--- config.mk ---
export PLATFORM = asap7
export DESIGN_NAME = baby_ram_arbiter
export DESIGN_NICKNAME = d
export VERILOG_FILES = /design/src/rtl/baby_ram_arbiter.sv
export SDC_FILE = /design/constraint.sdc
export NUM_CORES = 1
export LEC_CHECK = 0
export BUFFER_PORTS_ARGS = -buffer_cell BUFx4_ASAP7_75t_R
export CAP_MARGIN = 20
export CORE_UTILIZATION = 45
export CORNER = WC
export CTS_CLUSTER_SIZE = 14
export DETAILED_ROUTE_END_ITERATION = 16
export GPL_TIMING_DRIVEN = 0
export HOLD_SLACK_MARGIN = 2.0
export PLACE_DENSITY = 0.76
export SLEW_MARGIN = 10
export SYNTH_ARGS = -nofsm -noshare
export SYNTH_HDL_FRONTEND = slang
export SYNTH_SLANG_ARGS = --single-unit
--- constraint.sdc ---
# times in ps, capacitances in fF
create_clock -name clock -period 740 [get_ports clock]
set_input_delay 148 -clock clock [delete_from_list [all_inputs] [get_ports clock]]
set_output_delay 148 -clock clock [all_outputs]
set_load 5 [all_outputs]
--- src/rtl/baby_ram_arbiter.sv ---
// baby_ram_arbiter
//   Shares a single 32x32 RAM between the Baby core and a byte-wide host port.
//   While the core runs, it owns the RAM and the arbiter only passes its
//   requests through. When the host asks for the RAM, the core clock is gated
//   and the host can move whole 32-bit words as four byte beats, LSB first.
//
// Ports
//   clock, reset_ni                 : clock, asynchronous active-low reset
//   cpu_addr_i/rw_en_i/data_i       : core memory request
//   cpu_data_o, cpu_clk_en_o        : core read data, core clock enable
//   cpu_stop_i                      : core stop lamp (enter HALT)
//   mem_addr_o/we_o/wdata_o/rdata_i : RAM port (combinational read)
//   host_req_i/start_i/we_i/addr_i  : host ownership level and command
//   host_byte_i/valid_i, ready_o    : host write beats into the arbiter
//   host_byte_o/valid_o, ready_i    : read beats out to the host
//   host_grant_o/busy_o/done_o      : host status
//   halted_o                        : core halted by its stop lamp
module baby_ram_arbiter (
    input  logic        clock,
    input  logic        reset_ni,
    input  logic [4:0]  cpu_addr_i,
    input  logic        cpu_rw_en_i,
    input  logic [31:0] cpu_data_i,
    output logic [31:0] cpu_data_o,
    output logic        cpu_clk_en_o,
    input  logic        cpu_stop_i,
    output logic [4:0]  mem_addr_o,
    output logic        mem_we_o,
    output logic [31:0] mem_wdata_o,
    input  logic [31:0] mem_rdata_i,
    input  logic        host_req_i,
    input  logic        host_start_i,
    input  logic        host_we_i,
    input  logic [4:0]  host_addr_i,
    input  logic [7:0]  host_byte_i,
    input  logic        host_valid_i,
    output logic        host_ready_o,
    output logic [7:0]  host_byte_o,
    output logic        host_valid_o,
    input  logic        host_ready_i,
    output logic        host_grant_o,
    output logic        host_busy_o,
    output logic        host_done_o,
    output logic        halted_o
);

    localparam logic [2:0] S_RUN     = 3'd0;
    localparam logic [2:0] S_HALT    = 3'd1;
    localparam logic [2:0] S_H_IDLE  = 3'd2;
    localparam logic [2:0] S_H_LOAD  = 3'd3;
    localparam logic [2:0] S_H_WRITE = 3'd4;
    localparam logic [2:0] S_H_SEND  = 3'd5;

    logic [2:0]  r_state;
    logic [1:0]  r_beat;
    logic [4:0]  r_addr;
    logic        r_we;
    logic [31:0] r_shift;

    logic [7:0]  w_cur_byte;
    logic        w_last_beat;

    // Byte k of the word, byte 0 in the least significant bits.
    assign w_cur_byte  = r_shift[{r_beat, 3'b000} +: 8];
    assign w_last_beat = (r_beat == 2'd3);

    always_ff @(posedge clock or negedge reset_ni) begin
        if (!reset_ni) begin
            r_state <= S_RUN;
            r_beat  <= 2'd0;
            r_addr  <= 5'd0;
            r_we    <= 1'b0;
            r_shift <= 32'd0;
        end else begin
            case (r_state)
                S_RUN: begin
                    if (host_req_i)      r_state <= S_H_IDLE;
                    else if (cpu_stop_i) r_state <= S_HALT;
                end
                S_HALT: begin
                    if (host_req_i) r_state <= S_H_IDLE;
                end
                S_H_IDLE: begin
                    if (!host_req_i) begin
                        r_state <= S_RUN;
                    end else if (host_start_i) begin
                        r_addr <= host_addr_i;
                        r_we   <= host_we_i;
                        r_beat <= 2'd0;
                        if (host_we_i) begin
                            r_state <= S_H_LOAD;
                        end else begin
                            // mem_addr_o already shows host_addr_i this cycle,
                            // so the read word is captured on the start edge.
                            r_shift <= mem_rdata_i;
                            r_state <= S_H_SEND;
                        end
                    end
                end
                S_H_LOAD: begin
                    if (host_valid_i) begin
                        r_shift[{r_beat, 3'b000} +: 8] <= host_byte_i;
                        r_beat <= r_beat + 2'd1;
                        if (w_last_beat) r_state <= S_H_WRITE;
                    end
                end
                S_H_WRITE: begin
                    r_state <= S_H_IDLE;
                end
                S_H_SEND: begin
                    if (host_ready_i) begin
                        r_beat <= r_beat + 2'd1;
                        if (w_last_beat) r_state <= S_H_IDLE;
                    end
                end
                default: r_state <= S_RUN;
            endcase
        end
    end

    always_comb begin
        cpu_data_o   = 32'd0;
        cpu_clk_en_o = 1'b0;
        mem_addr_o   = r_addr;
        mem_we_o     = 1'b0;
        mem_wdata_o  = r_shift;
        host_ready_o = 1'b0;
        host_byte_o  = 8'd0;
        host_valid_o = 1'b0;
        host_grant_o = 1'b0;
        host_busy_o  = 1'b0;
        host_done_o  = 1'b0;
        halted_o     = 1'b0;
        case (r_state)
            S_RUN: begin
                cpu_clk_en_o = 1'b1;
                mem_addr_o   = cpu_addr_i;
                mem_we_o     = cpu_rw_en_i;
                mem_wdata_o  = cpu_data_i;
                cpu_data_o   = mem_rdata_i;
            end
            S_HALT: begin
                halted_o   = 1'b1;
                mem_addr_o = cpu_addr_i;
            end
            S_H_IDLE: begin
                host_grant_o = 1'b1;
                if (host_start_i) mem_addr_o = host_addr_i;
            end
            S_H_LOAD: begin
                host_busy_o  = 1'b1;
                host_ready_o = 1'b1;
            end
            S_H_WRITE: begin
                host_busy_o = 1'b1;
                mem_we_o    = r_we;
                host_done_o = 1'b1;
            end
            S_H_SEND: begin
                host_busy_o  = 1'b1;
                host_valid_o = 1'b1;
                host_byte_o  = w_cur_byte;
                host_done_o  = host_ready_i & w_last_beat;
            end
            default: begin
                cpu_clk_en_o = 1'b1;
                mem_addr_o   = cpu_addr_i;
            end
        endcase
    end

endmodule

==> results of run 1 <==
-- cells by family after synthesis --
group / count (synthesis) / share of synthesized area
simple gates: 175 / 0.292
compound gates: 165 / 0.322
buf+inv: 64 / 0.0763
flops: 43 / 0.306
xor+xnor: 1 / 0.00301
other cells: 1 / 0.000820
-- where the power goes --
part	switching, mW	internal [mW]	leakage, nW
logic	0.266	0.244	817
registers	0.0302	0.0973	111
clock network	0.0178	0.0115	11.3
-- area by class of cell --
type                       count  area [um^2]  share of cell area
inverter                      30         1.39              0.0182
clock inverter                 2        0.146             0.00192
tap                           80         2.33              0.0307
buffer                        34         2.68              0.0353
clock buffer                   6        0.583             0.00768
multi-input combinational    341         32.9               0.433
sequential                    43         16.3               0.215
tie                           43         1.88              0.0248
timing repair buffer         174         17.8               0.234
-- routing by layer --
layer	track usage	wire length (um)	vias up
M1	-	-	1948
M2	0.243	551	2583
M3	0.241	768	397
M4	0.0360	175	118
M5	0.0425	99	0
M6	0	0	0
M7	0	0	-
-- worst max-delay path, cell delays in order, from the launching register on --
cell,delay [ps]
DFFASRHQNx1,110
BUFx2,63
AND3x1,52
BUFx3,41
BUFx3,54
BUFx2,62
AND2x2,41
BUFx4,42
-- worst max-delay path by stage --
stage | from | end | slack, ps | depth (start not counted)
after floorplan | r_state[2]$_DFFE_PN0P_ | mem_addr_o[0] | 193 | 6
after global placement | r_state[0]$_DFFE_PN0P_ | cpu_data_o[30] | 137 | 7
final | r_state[0]$_DFFE_PN0P_ | cpu_data_o[30] | 37 | 7
after detailed placement | r_state[0]$_DFFE_PN0P_ | cpu_data_o[30] | 136 | 7
after global routing | r_state[0]$_DFFE_PN0P_ | cpu_data_o[29] | 17 | 7
after CTS | r_state[0]$_DFFE_PN0P_ | cpu_data_o[30] | 38 | 7
-- placed cells by master (no fill, tap or decap), types with 3 or more instances in the layout --
master and count:
TIEHIx1 43, AND3x1 31, INVx1 27, BUFx2 25, AND2x2 38, DFFASRHQNx1 43, AND4x1 3, OR4x1 3
NAND2x1 54, OA211x2 26, BUFx4 179, AOI21x1 10, OA21x2 40, NOR2x1 34, OR3x1 4, AO222x2 5
OR2x2 3, AO21x1 76, BUFx3 8, INVx3 4
-- sequential cells by signal (all words and copies together), names as in the netlist --
name	flops
r_shift	32
r_we	1
r_state	3
r_addr	5
r_beat	2
-- through the flow --
stage | std cells | total power [mW]
6_report | 753 | 0.667
5_1_grt | 753 | 0.691
4_1_cts | 753 | 0.668
2_1_floorplan | 491 | 0.496
3_3_place_gp | 745 | 0.635
3_5_place_dp | 745 | 0.640
==> flow_metrics.env, run 1 <==
export IMPL_p_leak_nw=939
export IMPL_core_area_um2=117
export IMPL_grt_first_pass_wirelength_um=2440
export IMPL_synth_most_common_cell="AO21x1"
export IMPL_start_util=0.455
export IMPL_clk_path_buf_depth=2
export IMPL_netlist_top_cells_count="76 x AO21x1, 54 x NAND2x1, 43 x DFFASRHQNx1"
export IMPL_post_cts_setup_buffers=0
export IMPL_wirelength_um=1590
export IMPL_power_density_nw_per_um2=8780
export IMPL_syn_area_per_cell_um2=0.119
export IMPL_vias=5046
export IMPL_antenna_cells=0
export IMPL_clk_pin_slew_ps=38
export IMPL_pre_cts_slack_ps=136
export IMPL_drive_gt1_frac=0.508
export IMPL_io_buffers=174
export IMPL_postLayoutCellArea_um2=76.0
export IMPL_first_pass_iters=3
export IMPL_cts_tree="built"
export IMPL_crit_path_start_kind="flip-flop"
export IMPL_fin_setup_tns_ps=0
export IMPL_yosys_warnings=1
export IMPL_drc_errors=0
export IMPL_rsz0062_at_grt="no"
export IMPL_num_rows=40
export IMPL_post_dp_cell_area_um2=75.2
export IMPL_reg2reg_depth=7
export IMPL_die_area_um2=166
export IMPL_path_max_fanout=10
export IMPL_hold_violations=0
export IMPL_fill_cells=712
export IMPL_r2r_end="r_shift[29]$_DFFE_PN0P_"
export IMPL_cts_sinks=43
export IMPL_slew_violations=0
export IMPL_routedWlPerCell_um=2.12
export IMPL_die_w_um=12.9
export IMPL_skew_ps=5.64
export IMPL_fmax_ghz=1.42
export IMPL_grt_max_degree=44
export IMPL_post_cts_resized=0
export IMPL_seq_area_frac_synth=0.306
export IMPL_synthCells=449
export IMPL_r2r_setup_slack_ps=299
export IMPL_setup_violations=0
export IMPL_utilization=0.648
export IMPL_status="finished, final reports clean"
export IMPL_die_h_um=12.9
export IMPL_rr_startpoint="r_state[2]$_DFFE_PN0P_"
export IMPL_tightest_slew_ps=170
export IMPL_synth_flop_cell="DFFASRHQNx1"
export IMPL_yosysUniqueCellTypes=34
export IMPL_peakVddDrop_uv=4920
export IMPL_synth_area_top_cells="DFFASRHQNx1 31%, AO21x1 12%, NAND2x1 8.9%, OA21x2 7.7%, AND2x2 6.2%"
export IMPL_cts_root_buf="BUFx4"
export IMPL_timing_hold_ws_ps=82.7
export IMPL_numCtsBuffers=5
export IMPL_area_growth_syn_to_layout_pct=42.5
export IMPL_async_reset_ff_frac=1.00
export IMPL_via_per_inst=6.70
export IMPL_cp_arrival_ps=555
export IMPL_grt_pass1_vias=4915
export IMPL_drt_iter0_drc=147
export IMPL_synth_top_area_cell="DFFASRHQNx1"
export IMPL_worstPathRequired_ps=592
export IMPL_nets=763
export IMPL_setup_ws_ps=37.3
export IMPL_clkLatencyLatePin_ps=84
export IMPL_hpwlAfterDp_um=1350
export IMPL_ant_nets=0
export IMPL_netlist_area_leader_share=0.306
export IMPL_worst_setup_path_type="reg -> out"
export IMPL_slew_headroom=0.468
export IMPL_overflow=0
export IMPL_io_pins=176
export IMPL_hold_class="in -> async"
export IMPL_fin_crit_ps=703
export IMPL_syn_area_um2=53.3
export IMPL_endpoint_kind="output pin"
export IMPL_fin_crit_sh=0.950
export IMPL_cts_hold_buf=0
export IMPL_grtUsageTotal=0.115
export IMPL_synth_seq_cells=43
export IMPL_max_cap_violations=0
export IMPL_gp_congestion=0.572
export IMPL_htree_levels=2
Power figures use the tool's default switching activity.
==> inputs of run 2 (changes only) <==
--- a/config.mk
+++ b/config.mk
@@ -7,13 +7,15 @@
 export LEC_CHECK = 0
 export BUFFER_PORTS_ARGS = -buffer_cell BUFx4_ASAP7_75t_R
 export CAP_MARGIN = 20
-export CORE_UTILIZATION = 45
+export CELL_PAD_IN_SITES_DETAIL_PLACEMENT = 1
+export CELL_PAD_IN_SITES_GLOBAL_PLACEMENT = 2
+export CORE_UTILIZATION = 32
 export CORNER = WC
 export CTS_CLUSTER_SIZE = 14
 export DETAILED_ROUTE_END_ITERATION = 16
 export GPL_TIMING_DRIVEN = 0
 export HOLD_SLACK_MARGIN = 2.0
-export PLACE_DENSITY = 0.76
+export PLACE_DENSITY_LB_ADDON = 0.1
 export SLEW_MARGIN = 10
 export SYNTH_ARGS = -nofsm -noshare
 export SYNTH_HDL_FRONTEND = slang
==> run 2 against run 1 <==
Net effect: cell count grew 1.9%; count of clock-buffer cells in the layout is 1 lower; critical endpoint is now cpu_data_o[24]; global-route usage decreased by 1.7 points; core utilization decreased by 18 points; die area up 34%; highest routed layer unchanged; total power grew 0.98%; sequential power about the same; critical path depth did not move.
==> flow_metrics.env, run 2 (same netlist as run 1, synthesis figures left out) <==
export IMPL_power_density_nw_per_um2=8810
export IMPL_pre_cts_slack_ps=132
export IMPL_rsz0062_at_grt="no"
export IMPL_post_cts_setup_buffers=0
export IMPL_drt_iter0_drc=108
export IMPL_hold_class="in -> async"
export IMPL_r2r_setup_slack_ps=290
export IMPL_largest_register="r_shift"
export IMPL_gp_congestion=0.553
export IMPL_via_per_inst=6.60
export IMPL_max_cap_violations=0
export IMPL_hpwlAfterDp_um=1500
export IMPL_fin_crit_sh=0.955
export IMPL_die_h_um=14.9
export IMPL_path_max_fanout=10
export IMPL_fin_crit_ps=707
export IMPL_drc_errors=0
export IMPL_post_dp_cell_area_um2=75.7
export IMPL_htree_levels=2
export IMPL_cts_tree="built"
export IMPL_final_common_cell="BUFx4"
export IMPL_p_leak_nw=941
export IMPL_routedWlPerCell_um=2.35
export IMPL_layout_common_cells="179 x BUFx4, 76 x AO21x1, 54 x NAND2x1"
export IMPL_hold_violations=0
export IMPL_antenna_cells=0
export IMPL_skew_ps=6.53
export IMPL_core_area_um2=163
export IMPL_cp_arrival_ps=559
export IMPL_setup_violations=0
export IMPL_grt_first_pass_wirelength_um=2780
export IMPL_grt_pass1_vias=5115
export IMPL_reg2reg_depth=7
export IMPL_largest_register_ffs=32
export IMPL_setup_ws_ps=33.3
export IMPL_overflow=0
export IMPL_wirelength_um=1800
export IMPL_endpoint_kind="output pin"
export IMPL_clkLatencyLatePin_ps=85
export IMPL_reg_top3="r_shift x32, r_addr x5, r_state x3"
export IMPL_cts_hold_buf=0
export IMPL_io_buffers=174
export IMPL_crit_path_start_kind="flip-flop"
export IMPL_io_pins=176
export IMPL_peakVddDrop_uv=1810
export IMPL_status="finished, final reports clean"
export IMPL_worst_setup_path_type="reg -> out"
export IMPL_tightest_slew_ps=181
export IMPL_post_cts_resized=0
export IMPL_r2r_end="r_shift[29]$_DFFE_PN0P_"
export IMPL_cts_sinks=43
export IMPL_drive_gt1_frac=0.508
export IMPL_postLayoutCellArea_um2=76.5
export IMPL_nets=763
export IMPL_timing_critical_path_buf_inv=5
export IMPL_crit_slowest_cell="DFFASRHQNx1"
export IMPL_die_w_um=14.9
export IMPL_fin_setup_tns_ps=0
export IMPL_cp_slowest_stage_delay_ps=114
export IMPL_vias=5061
export IMPL_clk_path_buf_depth=2
export IMPL_slew_violations=0
export IMPL_fmax_ghz=1.42
export IMPL_num_rows=47
export IMPL_fill_cells=1212
export IMPL_grt_max_degree=44
export IMPL_cts_root_buf="BUFx4"
export IMPL_grtUsageTotal=0.0982
export IMPL_first_pass_iters=3
export IMPL_numCtsBuffers=5
export IMPL_clk_pin_slew_ps=44
export IMPL_rr_startpoint="r_state[2]$_DFFE_PN0P_"
export IMPL_ant_nets=0
export IMPL_slew_headroom=0.435
export IMPL_area_growth_syn_to_layout_pct=43.4
export IMPL_worstPathRequired_ps=592
export IMPL_path_cells="BUFx2, AND3x1, BUFx3, BUFx3, BUFx2, AND2x2, BUFx4"
export IMPL_critPathTopFamily="buffers and inverters"
export IMPL_die_area_um2=222
export IMPL_start_util=0.327
-- run 2: per-layer routing --
layer / share of wire / vias up / wire (um) / GRT usage
M7: 0 / - / 0 / 0
M6: 0 / 0 / 0 / 0
M5: 0.057 / 0 / 102 / 0.0363
M4: 0.073 / 110 / 132 / 0.0256
M3: 0.49 / 327 / 876 / 0.203
M2: 0.38 / 2676 / 690 / 0.213
M1: - / 1948 / - / -
-- run 2: worst max-delay path by stage --
stage,from,to,slack (ps),cells past startpoint
after floorplan,r_state[2]$_DFFE_PN0P_,mem_addr_o[0],193,6
after global placement,r_state[0]$_DFFE_PN0P_,cpu_data_o[27],134,7
after detailed placement,r_state[0]$_DFFE_PN0P_,cpu_data_o[24],132,7
after CTS,r_state[0]$_DFFE_PN0P_,cpu_data_o[24],29,7
after global routing,r_state[0]$_DFFE_PN0P_,cpu_data_o[26],13,7
final,r_state[0]$_DFFE_PN0P_,cpu_data_o[24],33,7
-- run 2: through the flow --
step / utilization / power (mW) / hold slack (ps) / std cells
3_3_place_gp: 0.464 / 0.641 / 99.5 / 759
4_1_cts: 0.469 / 0.678 / 87.3 / 767
3_5_place_dp: 0.464 / 0.645 / 101 / 759
6_report: 0.469 / 0.674 / 84.6 / 767
2_1_floorplan: - / 0.496 / 92.0 / 491
5_1_grt: 0.469 / 0.700 / 84.8 / 767
-- run 2: worst reg2reg max path, stage delays in order (launching register included) --
cell,delay [ps]
DFFASRHQNx1,119
INVx3,39
OR3x2,75
INVx3,35
BUFx3,49
AND3x1,46
AO21x1,30
OA21x2,33
-- run 2: report_power, final --
| part | internal [mW] | leakage [nW] | switching [mW] |
|---|---|---|---|
| logic | 0.244 | 817 | 0.271 |
| registers | 0.0971 | 111 | 0.0291 |
| clock network | 0.0116 | 13.2 | 0.0207 |
| total | 0.352 | 941 | 0.320 |
-- run 2: cell type report --
| cell class | instances | area, um^2 | share of cell area |
|---|---|---|---|
| Buffer | 34 | 2.68 | 0.0351 |
| Clock inverter | 3 | 0.292 | 0.00381 |
| Tap cell | 94 | 2.74 | 0.0359 |
| Inverter | 30 | 1.39 | 0.0181 |
| Sequential cell | 43 | 16.3 | 0.213 |
| Tie cell | 43 | 1.88 | 0.0246 |
| Clock buffer | 5 | 0.510 | 0.00667 |
| Timing Repair Buffer | 174 | 17.8 | 0.232 |
| Multi-Input combinational cell | 341 | 32.9 | 0.430 |
==> inputs of run 3 (changes only) <==
--- a/config.mk
+++ b/config.mk
@@ -5,11 +5,12 @@
 export SDC_FILE = /design/constraint.sdc
 export NUM_CORES = 1
 export LEC_CHECK = 0
+export ABC_AREA = 1
 export BUFFER_PORTS_ARGS = -buffer_cell BUFx4_ASAP7_75t_R
 export CAP_MARGIN = 20
 export CELL_PAD_IN_SITES_DETAIL_PLACEMENT = 1
 export CELL_PAD_IN_SITES_GLOBAL_PLACEMENT = 2
-export CORE_UTILIZATION = 32
+export CORE_UTILIZATION = 34
 export CORNER = WC
 export CTS_CLUSTER_SIZE = 14
 export DETAILED_ROUTE_END_ITERATION = 16
==> run 3 against run 2 <==
Net effect: cell count is 19% higher; sequential cell count unchanged; maximum frequency increased by 2.5%; final area rose by 18%; combinational power rose by 11%; via count grew 12%; die area increased by 16%; area after synthesis up 26%; synthesized cell count is 31% higher; critical path type unchanged.
==> flow_metrics.env, run 3 <==
export IMPL_die_h_um=16.0
export IMPL_slew_headroom=0.439
export IMPL_io_buffers=174
export IMPL_clkLatencyLatePin_ps=84
export IMPL_htree_levels=2
export IMPL_crit_cells=7
export IMPL_rsz0062_at_grt="no"
export IMPL_clockPowerShare=0.050
export IMPL_critPathCapture="mem_wdata_o[19]"
export IMPL_numCtsBuffers=5
export IMPL_wirelength_um=1920
export IMPL_status="finished, final reports clean"
export IMPL_synth_most_common_cell="INVx1"
export IMPL_clk_path_buf_depth=2
export IMPL_ant_nets=0
export IMPL_post_dp_cell_area_um2=89.6
export IMPL_yosys_warnings=1
export IMPL_crit_path_start_kind="flip-flop"
export IMPL_path_cells="BUFx12f, NAND3x1, BUFx3, BUFx2, AND2x2, AO21x1, BUFx4"
export IMPL_fmax_ghz=1.45
export IMPL_dr_wl_m4_um=162
export IMPL_grt_max_degree=44
export IMPL_cp_arrival_ps=542
export IMPL_async_reset_ff_frac=1.00
export IMPL_critPathTopFamily="buffers and inverters"
export IMPL_worstPathRequired_ps=592
export IMPL_first_pass_iters=3
export IMPL_timing_hold_ws_ps=86.6
export IMPL_io_pins=176
export IMPL_reg2reg_depth=6
export IMPL_grtUsageTotal=0.0908
export IMPL_fin_crit_sh=0.932
export IMPL_drc_errors=0
export IMPL_drive_gt1_frac=0.395
export IMPL_overflow=0
export IMPL_max_cap_violations=0
export IMPL_die_area_um2=257
export IMPL_cts_tree="built"
export IMPL_worst_setup_path_type="reg -> out"
export IMPL_skew_ps=6.21
export IMPL_place_inst=908
export IMPL_slew_violations=0
export IMPL_p_int_mw=0.358
export IMPL_hold_violations=0
export IMPL_antenna_cells=0
export IMPL_post_cts_setup_buffers=0
export IMPL_postLayoutCellArea_um2=90.5
export IMPL_reg_top3="r_shift x32, r_addr x5, r_state x3"
export IMPL_routedWlPerCell_um=2.10
export IMPL_timing_critical_path_buf_inv=4
export IMPL_tightest_slew_ps=179
export IMPL_setup_ws_ps=50.3
export IMPL_seq_area_frac_synth=0.243
export IMPL_switching_share=0.499
export IMPL_cts_root_buf="BUFx4"
export IMPL_fin_setup_tns_ps=0
export IMPL_grt_pass1_vias=5707
export IMPL_synth_area_top_cells="DFFASRHQNx1 24%, NAND2x1 10%, AO21x1 9.3%, NAND3x1 8.9%, NOR2x1 7.4%"
export IMPL_peakVddDrop_uv=1680
export IMPL_largest_register="r_shift"
export IMPL_power_density_nw_per_um2=7930
export IMPL_p_leak_nw=1080
export IMPL_core_area_um2=193
export IMPL_cts_sinks=43
export IMPL_setup_violations=0
export IMPL_synthCells=590
export IMPL_rr_startpoint="r_beat[1]$_DFFE_PN0P_"
export IMPL_netlist_area_leader_share=0.243
export IMPL_hold_class="in -> async"
export IMPL_post_cts_resized=0
export IMPL_nets=903
export IMPL_m3_length_um=826
export IMPL_drt_iter0_drc=65
export IMPL_yosysUniqueCellTypes=30
export IMPL_wl_m2_um=866
export IMPL_area_growth_syn_to_layout_pct=35.0
export IMPL_fin_crit_ps=690
export IMPL_syn_area_um2=67.0
export IMPL_die_w_um=16.0
export IMPL_start_util=0.348
export IMPL_synth_flop_cell="DFFASRHQNx1"
export IMPL_final_common_cell="BUFx4"
export IMPL_pre_cts_slack_ps=123
export IMPL_path_max_fanout=19
export IMPL_vias=5685
export IMPL_cp_slowest_stage_delay_ps=110
export IMPL_syn_area_per_cell_um2=0.114
export IMPL_startpoint="r_state[1]$_DFFE_PN0P_"
export IMPL_largest_register_ffs=32
export IMPL_synth_seq_cells=43
export IMPL_hpwlAfterDp_um=1660
export IMPL_num_rows=51
export IMPL_synth_top_area_cell="DFFASRHQNx1"
export IMPL_netlist_top_cells_count="88 x INVx1, 78 x NAND2x1, 71 x AO21x1"
export IMPL_r2r_end="r_shift[14]$_DFFE_PN0P_"
export IMPL_r2r_setup_slack_ps=280
export IMPL_final_cell_count_no_fill=915
export IMPL_switching_power_mw=0.358
export IMPL_cts_hold_buf=0
export IMPL_crit_slowest_cell="DFFASRHQNx1"
export IMPL_clk_pin_slew_ps=40
export IMPL_pwr_share_comb=0.801
export IMPL_via_per_inst=6.21
export IMPL_layout_common_cells="179 x BUFx4, 88 x INVx1, 78 x NAND2x1"
export IMPL_grt_first_pass_wirelength_um=3010
export IMPL_endpoint_kind="output pin"
export IMPL_power_frac_seq=0.149
export IMPL_gp_congestion=0.587
[run 3: cell families (layout without fill, tap and decap cells)]
group           count (synthesis)  count (layout)  share of synthesized area
flops                          43              43                      0.243
compound gates                151             151                      0.228
buf+inv                       132             313                      0.129
other cells                     1              43                   0.000653
simple gates                  263             263                      0.399
[run 3: worst reg2reg max path, delay by kind of cell (launching register included)]
family,cells,stage delay (ps)
AO/OA/AOI/OAI,1,41
buffers and inverters,2,110
AND/OR/NAND/NOR,3,161
flip-flops,1,120
[run 3: area by class of cell]
cell class                 count  area, um^2
multi-input combinational    414        42.0
timing repair buffer         174        17.8
tie                           43        1.88
tap                          102        2.97
inverter                      93        4.27
clock buffer                   7       0.889
sequential                    43        16.3
clock inverter                 1      0.0729
fill                        1414         102
buffer                        38        4.32
[run 3: how the worst min path moves through the flow]
stage	startpoint	endpoint	slack, ps	cells after the start
6_report	reset_ni	r_shift[7]$_DFFE_PN0P_	87	1
3_3_place_gp	r_shift[12]$_DFFE_PN0P_	r_shift[12]$_DFFE_PN0P_	98	2
4_1_cts	reset_ni	r_shift[7]$_DFFE_PN0P_	90	1
5_1_grt	reset_ni	r_shift[7]$_DFFE_PN0P_	86	1
3_5_place_dp	r_shift[12]$_DFFE_PN0P_	r_shift[12]$_DFFE_PN0P_	101	2
2_1_floorplan	r_shift[0]$_DFFE_PN0P_	r_shift[0]$_DFFE_PN0P_	95	2
[run 3: layer usage]
layer | vias to the layer above | global-route usage | part of all wire
M4 | 64 | 0.0325 | 0.084
M2 | 3052 | 0.221 | 0.45
M7 | - | 0 | 0
M3 | 289 | 0.167 | 0.43
M1 | 2280 | - | -
M5 | 0 | 0.0242 | 0.033
M6 | 0 | 0 | 0
[run 3: power by group through the flow]
stage	clock network, mW	logic, mW	registers [mW]
finish	0.0359	0.574	0.107
global route	0.0384	0.599	0.109
CTS	0.0366	0.580	0.107
detailed placement	0	0.579	0.109
global placement	0	0.573	0.108
floorplan	0	0.430	0.106
[run 3: stage by stage]
stage / utilization / power, mW
2_1_floorplan: - / 0.536
3_3_place_gp: 0.465 / 0.681
3_5_place_dp: 0.465 / 0.688
4_1_cts: 0.470 / 0.724
5_1_grt: 0.470 / 0.747
6_report: 0.470 / 0.717
